### src/rtl/sd_spi_test_ctrl.sv
// sd_spi_test_ctrl: writes N_BLOCKS patterned sectors, reads them back and counts mismatches
module sd_spi_test_ctrl #(
  parameter logic [31:0] START_ADDR    = 32'd2000,
  parameter logic [7:0]  N_BLOCKS      = 8'd4,
  parameter logic [8:0]  WORDS_PER_BLK = 9'd256,
  parameter logic [23:0] TIMEOUT       = 24'd10_000_000
) (
  input  logic        clk,
  input  logic        reset_n,
  input  logic        sd_init_done,
  output logic        wr_start,
  output logic [31:0] wr_sec_addr,
  input  logic        wr_req,
  output logic [15:0] wr_data,
  input  logic        wr_busy,
  output logic        rd_start,
  output logic [31:0] rd_sec_addr,
  input  logic        rd_val_en,
  input  logic [15:0] rd_val_data,
  input  logic        rd_busy,
  output logic        error_flag,
  output logic        test_done,
  output logic [15:0] err_cnt
);
  typedef enum logic [2:0] {IDLE, WR_GO, WR_RUN, RD_GO, RD_RUN, DONE} state_t;
  state_t state, state_n;
  logic [7:0] blk, blk_n;
  logic [8:0] k, k_n;
  logic [23:0] tmo, tmo_n;
  logic wr_busy_q, rd_busy_q;
  logic wr_start_n, rd_start_n, error_flag_n, test_done_n;
  logic [31:0] wr_sec_addr_n, rd_sec_addr_n;
  logic [15:0] wr_data_n, err_cnt_n;
  logic [1:0] inc;
  logic [16:0] err_sum;
  logic clr, rd, word, fall, last;
  // next-state, counters and error accounting for the current cycle
  always_comb begin
    state_n = state;
    blk_n = blk;
    k_n = k;
    tmo_n = tmo;
    wr_start_n = 1'b0;
    rd_start_n = 1'b0;
    wr_sec_addr_n = wr_sec_addr;
    rd_sec_addr_n = rd_sec_addr;
    wr_data_n = wr_data;
    error_flag_n = error_flag;
    test_done_n = test_done;
    inc = 2'd0;
    clr = 1'b0;
    rd = state == RD_GO || state == RD_RUN;
    word = rd ? rd_val_en : wr_req;
    fall = rd ? rd_busy_q & ~rd_busy : wr_busy_q & ~wr_busy;
    last = blk == N_BLOCKS - 8'd1;
    unique case (state)
      IDLE: if (sd_init_done) begin
        clr = 1'b1;
        error_flag_n = 1'b0;
        test_done_n = 1'b0;
        blk_n = 8'd0;
        state_n = WR_GO;
      end
      WR_GO, RD_GO: if (!sd_init_done) state_n = IDLE;
      else begin
        wr_start_n = !rd;
        rd_start_n = rd;
        if (rd) rd_sec_addr_n = START_ADDR + {24'd0, blk};
        else begin
          wr_sec_addr_n = START_ADDR + {24'd0, blk};
          wr_data_n = {blk, 8'd0};
        end
        k_n = 9'd0;
        tmo_n = 24'd0;
        state_n = rd ? RD_RUN : WR_RUN;
      end
      WR_RUN, RD_RUN: if (!sd_init_done) state_n = IDLE;
      else begin
        if (word && k < WORDS_PER_BLK) begin
          k_n = k + 9'd1;
          if (!rd) wr_data_n = {blk, k_n[7:0]};
          else if (rd_val_data != {blk, k[7:0]}) inc = inc + 2'd1;
        end else if (word) inc = inc + 2'd1;
        tmo_n = tmo + 24'd1;
        if (fall) begin
          if (k_n != WORDS_PER_BLK) inc = inc + 2'd1;
          blk_n = last ? 8'd0 : blk + 8'd1;
          state_n = last ? (rd ? DONE : RD_GO) : (rd ? RD_GO : WR_GO);
          if (rd && last) test_done_n = 1'b1;
        end else if (tmo == TIMEOUT - 24'd1) begin
          inc = inc + 2'd1;
          test_done_n = 1'b1;
          state_n = DONE;
        end
      end
      DONE: if (!sd_init_done) state_n = IDLE;
      default: state_n = IDLE;
    endcase
    err_sum = {1'b0, err_cnt} + {15'd0, inc};
    err_cnt_n = clr ? 16'd0 : err_sum[16] ? 16'hFFFF : err_sum[15:0];
    if (inc != 2'd0) error_flag_n = 1'b1;
  end
  // state and registered outputs
  always_ff @(posedge clk) begin
    if (!reset_n) begin
      state <= IDLE;
      blk <= 8'd0;
      k <= 9'd0;
      tmo <= 24'd0;
      wr_busy_q <= 1'b0;
      rd_busy_q <= 1'b0;
      wr_start <= 1'b0;
      rd_start <= 1'b0;
      wr_sec_addr <= 32'd0;
      rd_sec_addr <= 32'd0;
      wr_data <= 16'd0;
      error_flag <= 1'b0;
      test_done <= 1'b0;
      err_cnt <= 16'd0;
    end else begin
      state <= state_n;
      blk <= blk_n;
      k <= k_n;
      tmo <= tmo_n;
      wr_busy_q <= wr_busy;
      rd_busy_q <= rd_busy;
      wr_start <= wr_start_n;
      rd_start <= rd_start_n;
      wr_sec_addr <= wr_sec_addr_n;
      rd_sec_addr <= rd_sec_addr_n;
      wr_data <= wr_data_n;
      error_flag <= error_flag_n;
      test_done <= test_done_n;
      err_cnt <= err_cnt_n;
    end
  end
endmodule

### config.mk
export PLATFORM = asap7
export DESIGN_NAME = sd_spi_test_ctrl
export DESIGN_NICKNAME = d
export VERILOG_FILES = /design/src/rtl/sd_spi_test_ctrl.sv
export SDC_FILE = /design/constraint.sdc
export NUM_CORES = 1
export LEC_CHECK = 0
export BUFFER_PORTS_ARGS = -buffer_cell BUFx2_ASAP7_75t_R
export CORE_ASPECT_RATIO = 1.1
export CORE_MARGIN = 0.5
export CORE_UTILIZATION = 57
export CORNER = BC
export DETAILED_ROUTE_END_ITERATION = 10
export PLACE_DENSITY = 0.82
export SYNTH_ARGS = -nofsm -noshare
export SYNTH_HDL_FRONTEND = slang
export SYNTH_SLANG_ARGS = --single-unit
### constraint.sdc
# times in ps, capacitances in fF
create_clock -name clk -period 560 [get_ports clk]
set_input_delay 28 -clock clk [delete_from_list [all_inputs] [get_ports clk]]
set_output_delay 28 -clock clk [all_outputs]
set_load 1 [all_outputs]
==> flow_summary.ini, run 1 <==
[grt]
grt_pass1_vias = 5702
grt_pass1_wl_um = 2480
grt_usage = 0.106
grt-ovfl-total = 0
grt_max_degree = 78

[synth]
netlist_instances = 715
synthDominantCellAreaShare = 0.348
synthArstFlopShare = 0
seq_area_frac_synth = 0.348
ys_types = 38
yosys.area.top_type = DFFHQNx1
avgSynthCellArea_um2 = 0.120
synthTopCellsByCount = DFFHQNx1 (102), INVx1 (93), BUFx2 (83), AND3x1 (45)
yosys_warnings = 1
synthFlopType = DFFHQNx1
yosysMostFrequentCell = DFFHQNx1
ys_seq_elements = 102
syn_area_um2 = 85.5
synthTopCellsByArea = DFFHQNx1 (35%), BUFx2 (7.1%), OA211x2 (5.9%)

[route]
routed-via-count = 6128
ant_nets = 0
wl_per_cell_um = 1.79
drc_errors = 0
wl_um = 1540
drtIter0Drc = 176
via_per_inst = 7.13
first_pass_iters = 4

[place]
io_buffers = 82
place_congestion = 0.571
dp_cells = 840
place_hpwl_um = 1130
pre_cts_ws_ps = 70.9
dpl_cell_area_um2 = 89.1

[worst_setup_path]
cp-start-kind = flip-flop
crit_family = simple AND/OR/NAND/NOR gates
reg2reg_depth = 16
r2r_slack_ps = 68
cpMostUsedCell = NAND2x1
cp_cell_sequence = INVx6, OR3x2, AO32x1, OR3x1, OA211x2, OR5x1, NAND2x1, XOR2x2, NAND2x1, OR2x2, FAx1, NAND2x1, OR4x1, NOR2x1, OR5x1, OA211x2
cp_slowest_cell = DFFHQNx1
r2r_start = state[0]
critPathKind = reg2reg
crit_fanout = 10
crit_buf_inv = 1
worstPathRequired_ps = 604
worstPathArrival_ps = 536
end_kind = flip-flop
reg2reg_to = err_cnt[13]
slowest_delay_ps = 68

[timing]
rsz0062_at_grt = no
finalHoldViolations = 0
fin_ws_ps = 68.1
fmax_ghz = 2.03
worst_hold_slack_ps = 3.02
post-route-period-util = 0.878
skew_ps = 3.53
worstMarginPinSlew_ps = 190
final.setup.tns_ps = 0
setup_viol = 0
slew_viol_final = 0
fin_crit_ps = 492
max-slew-margin-rel = 0.406

[status]
status = finished, final reports clean

[worst_hold_path]
whs_endpoint = rd_busy_q
hold_depth = 3
hold_class = in2reg
min-delay-start = rd_busy

[cells_and_area]
fillCellCount = 789
fin_cells = 859
design_area_um2 = 91.7
diodes = 0
finalNetCount = 784
drive_gt1_frac = 0.354
area_delta_synth_final_pct = 7.18
utilization = 0.622

[power]
power.share.clock = 0.377
cell_internal_pwr_uw = 408
powerDensity_nw_per_um2 = 5820
vdd_ir_drop_max_mv = 2.48
p_switching_uw = 126
switching_share = 0.235
seqPwrFrac = 0.526
p_leak_nw = 60.3
total_power_uw = 533
pwr-share-comb = 0.097

[floorplan]
fp.dieArea_um2 = 176
die_width_um = 12.7
start_util = 0.581
rows = 47
core_um2 = 147
ios = 123
die_h_um = 13.8

[clocking]
htreeDepth = 3
holdBufCountCts = 3
clock-sinks = 102
ctsLongestPathBuffers = 2
clk_latency_ps = 50
cts_tree = done
cts-resized-gates = 0
numCtsBuffers = 9
root_buffer = BUFx4
postCtsSetupBuffers = 0
clk_pin_slew_ps = 22

[flow_run]
max_cap_violations = 0
final cells by class:
cell class                 count  area [um^2]  share of cell area
clock buffer                  14         2.22              0.0242
multi-input combinational    426         44.5               0.486
clock inverter                 2        0.175             0.00191
timing repair buffer          86         6.28              0.0686
inverter                      95         4.24              0.0463
tie                           40         1.75              0.0191
tap                           94         2.74              0.0299
sequential                   102         29.7               0.324
worst max path at each step:
stage,from,to,slack [ps],depth (start not counted)
after floorplan,state[0],err_cnt[13],110,18
after global placement,state[0],err_cnt[13],78,16
after detailed placement,state[0],err_cnt[13],71,16
after CTS,state[0],err_cnt[13],74,16
after global routing,state[0],err_cnt[13],59,16
final,state[0],err_cnt[13],68,16
routing by layer:
layer / vias up / part of all wire / track usage / wire (um)
M1: 2410 / - / - / -
M7: - / 0 / 0 / 0
M3: 401 / 0.50 / 0.217 / 763
M2: 3215 / 0.37 / 0.234 / 564
M5: 2 / 0.046 / 0.0444 / 71
M4: 100 / 0.088 / 0.0224 / 135
M6: 0 / 0 / 0 / 0
placed cells by master (no fill, tap or decap), types with 2 or more instances in the layout:
cell      netlist  layout
AOI21x1         7       7
AND3x1         45      45
TIELOx1         1      40
AND4x1         15      15
XNOR2x1         2       2
XOR2x2         10      10
BUFx24          0       2
XNOR2x2        26      26
NAND3x1         2       2
NOR3x1          2       2
NAND2x1        35      35
OAI21x1         9       9
AOI211x1        3       3
AND2x2         32      32
OR2x2          12      12
OA22x2          2       2
OR5x1           7       7
DFFHQNx1      102     102
OAI22x1         4       4
INVx1          93      93
AO32x1          3       3
OR3x1          43      43
NOR2x1         21      21
AO21x1         32      32
OA21x2         38      38
BUFx4           0       9
OA211x2        43      43
OR4x1          24      24
AND5x1          3       3
BUFx2          83      86
power by group through the flow:
stage / clock network [mW] / logic, mW / registers (mW)
floorplan: 0 / 0.0504 / 0.291
global placement: 0 / 0.0504 / 0.292
detailed placement: 0 / 0.0507 / 0.292
CTS: 0.203 / 0.0513 / 0.281
global route: 0.210 / 0.0542 / 0.281
finish: 0.201 / 0.0517 / 0.281
worst min-delay path: stages:
cell	delay, ps
BUFx2	10
BUFx2	13
AND2x2	14
kinds of logic (layout without fill, tap and decap cells):
logic type / count (synthesis) / count (layout) / synth area share
AND/OR/NAND/NOR: 244 / 244 / 0.264
XOR/XNOR: 38 / 38 / 0.0716
other: 1 / 40 / 0.000511
AO/OA/AOI/OAI: 142 / 142 / 0.181
adder cells (fa/ha/maj): 2 / 2 / 0.00392
buffers and inverters: 186 / 197 / 0.131
flip-flops: 102 / 102 / 0.348
state kept, by name (all words and copies together) (netlist names), 3 cells and up:
register / flops
rd_sec_addr: 10
tmo: 24
k: 9
wr_data: 16
state: 3
err_cnt: 16
wr_sec_addr: 10
blk: 8
Note: power is estimated with default switching activity, not from simulation.
==> inputs of run 2 (changes only) <==
==> constraint.sdc (replaced) <==
# times in ps, capacitances in fF
create_clock -name clk -period 560 [get_ports clk]
set_input_delay 112 -clock clk [delete_from_list [all_inputs] [get_ports clk]]
set_output_delay 112 -clock clk [all_outputs]
set_load 1 [all_outputs]
==> run 2 against run 1 <==
Setup slack better by 0.22 ps. Critical path type unchanged. Wire length grew 2.1%. Sequential share of layout area increased by 0.11 points. First-iteration DRC count decreased by 30%.
==> flow_summary.ini, run 2 (synthesized netlist as in run 1, its figures left out) <==
[status]
status = finished, final reports clean

[cells_and_area]
largest_reg_flops = 24
drive_gt1_frac = 0.353
area_delta_synth_final_pct = 6.82
multi_input_area_um2 = 44.5
diodes = 0
final_cell_mix = DFFHQNx1 (102), INVx1 (93), BUFx2 (82)
regArea_um2 = 29.7
finalNetCount = 782
reg.largest.list = tmo x24, err_cnt x16, wr_data x16
fillCellCount = 761
layout_commonest_cell = DFFHQNx1
top_register = tmo
utilization = 0.620
design_area_um2 = 91.4

[floorplan]
fp.dieArea_um2 = 176
start_util = 0.581
ios = 123
die_width_um = 12.7
die_h_um = 13.8
core_um2 = 147
rows = 47

[clocking]
cts-resized-gates = 0
ctsLongestPathBuffers = 2
htreeDepth = 3
clk_pin_slew_ps = 23
numCtsBuffers = 9
postCtsSetupBuffers = 0
cts_tree = done
clock-sinks = 102
root_buffer = BUFx4
holdBufCountCts = 0
clk_latency_ps = 51

[flow_run]
max_cap_violations = 0

[timing]
max-slew-margin-rel = 0.391
slew_viol_final = 0
final.setup.tns_ps = 0
fin_crit_ps = 492
skew_ps = 3.41
fin_ws_ps = 68.3
worstMarginPinSlew_ps = 195
finalHoldViolations = 0
setup_viol = 0
fmax_ghz = 2.03
rsz0062_at_grt = no
post-route-period-util = 0.878

[route]
drc_errors = 0
first_pass_iters = 4
via_per_inst = 7.12
wl_um = 1570
wl_per_cell_um = 1.83
ant_nets = 0
drtIter0Drc = 124
routed-via-count = 6101

[worst_setup_path]
cp-start-kind = flip-flop
cp_slowest_cell = DFFHQNx1
cp_cell_sequence = INVx6, OR3x2, AO32x1, OR3x1, OA211x2, OR5x1, NAND2x1, XOR2x2, NAND2x1, OR2x2, FAx1, NAND2x1, OR4x1, NOR2x1, OR5x1, OA211x2
r2r_slack_ps = 68
worstPathArrival_ps = 537
crit_fanout = 10
critPathKind = reg2reg
end_kind = flip-flop
cpMostUsedCell = NAND2x1
worstPathRequired_ps = 605
slowest_delay_ps = 69

[grt]
grt_pass1_vias = 5828
grt_max_degree = 78
grt-ovfl-total = 0
grt_pass1_wl_um = 2550
grt_usage = 0.110

[power]
vdd_ir_drop_max_mv = 1.58
p_leak_nw = 60.2
powerDensity_nw_per_um2 = 5740

[place]
io_buffers = 82
place_hpwl_um = 1150
pre_cts_ws_ps = 45.6
dpl_cell_area_um2 = 89.1
place_congestion = 0.590

[worst_hold_path]
hold_class = reg2reg
## run 2: cell types whose count changed in the layout (fill, tap and decap cells not counted)
cell / before / now
BUFx3: 1 / 2
BUFx12: 1 / 0
BUFx4f: 1 / 0
INVx3: 1 / 3
INVx5: 1 / 2
BUFx2: 86 / 82
## run 2: area by class of cell
class                   count  area share
inverters                  95      0.0464
tie cells                  40      0.0192
flip-flops and latches    102       0.326
repair buffers             84      0.0673
multi-input cells         426       0.487
clock buffers              11      0.0196
well taps                  94      0.0300
clock inverters             5     0.00463
## run 2: stage by stage
step	cells	hold slack (ps)	total power, mW
finish	857	36.9	0.524
global route	857	39.2	0.535
CTS	857	37.4	0.525
detailed placement	841	37.0	0.343
global placement	841	36.7	0.342
floorplan	754	35.2	0.341
## run 2: critical path, delay by kind of cell (launching register included)
kind / cells / cell delay, ps
and+or+nand+nor: 10 / 256
AOI/OAI and AO/OA: 3 / 84
DFF: 1 / 69
adders and majority gates: 1 / 31
xor gates and xnor gates: 1 / 30
buffers and inverters: 1 / 12
## run 2: report_power, final
group          switching, mW  total, mW  internal, mW
logic                 0.0288     0.0513        0.0224
clock network          0.100      0.192        0.0919
registers            0.00242      0.281         0.278
total                  0.132      0.524         0.393
## run 2: metal layers
layer  routed length [um]  share of wire  up-vias  track usage
M1                      -              -     2406            -
M2                    560           0.36     3183        0.234
M3                    783           0.50      404        0.223
M4                    136          0.087      102       0.0249
M5                     86          0.055        6       0.0548
M6                      1        0.00064        0            0
M7                      0              0        -            0
## run 2: final timing paths
path,start,end,cells after the start
worst max-delay path,state[0],err_cnt[13],16
worst min-delay path,test_done,test_done,1
worst max register to register,state[0],err_cnt[13],16
worst min register to register,test_done,test_done,1
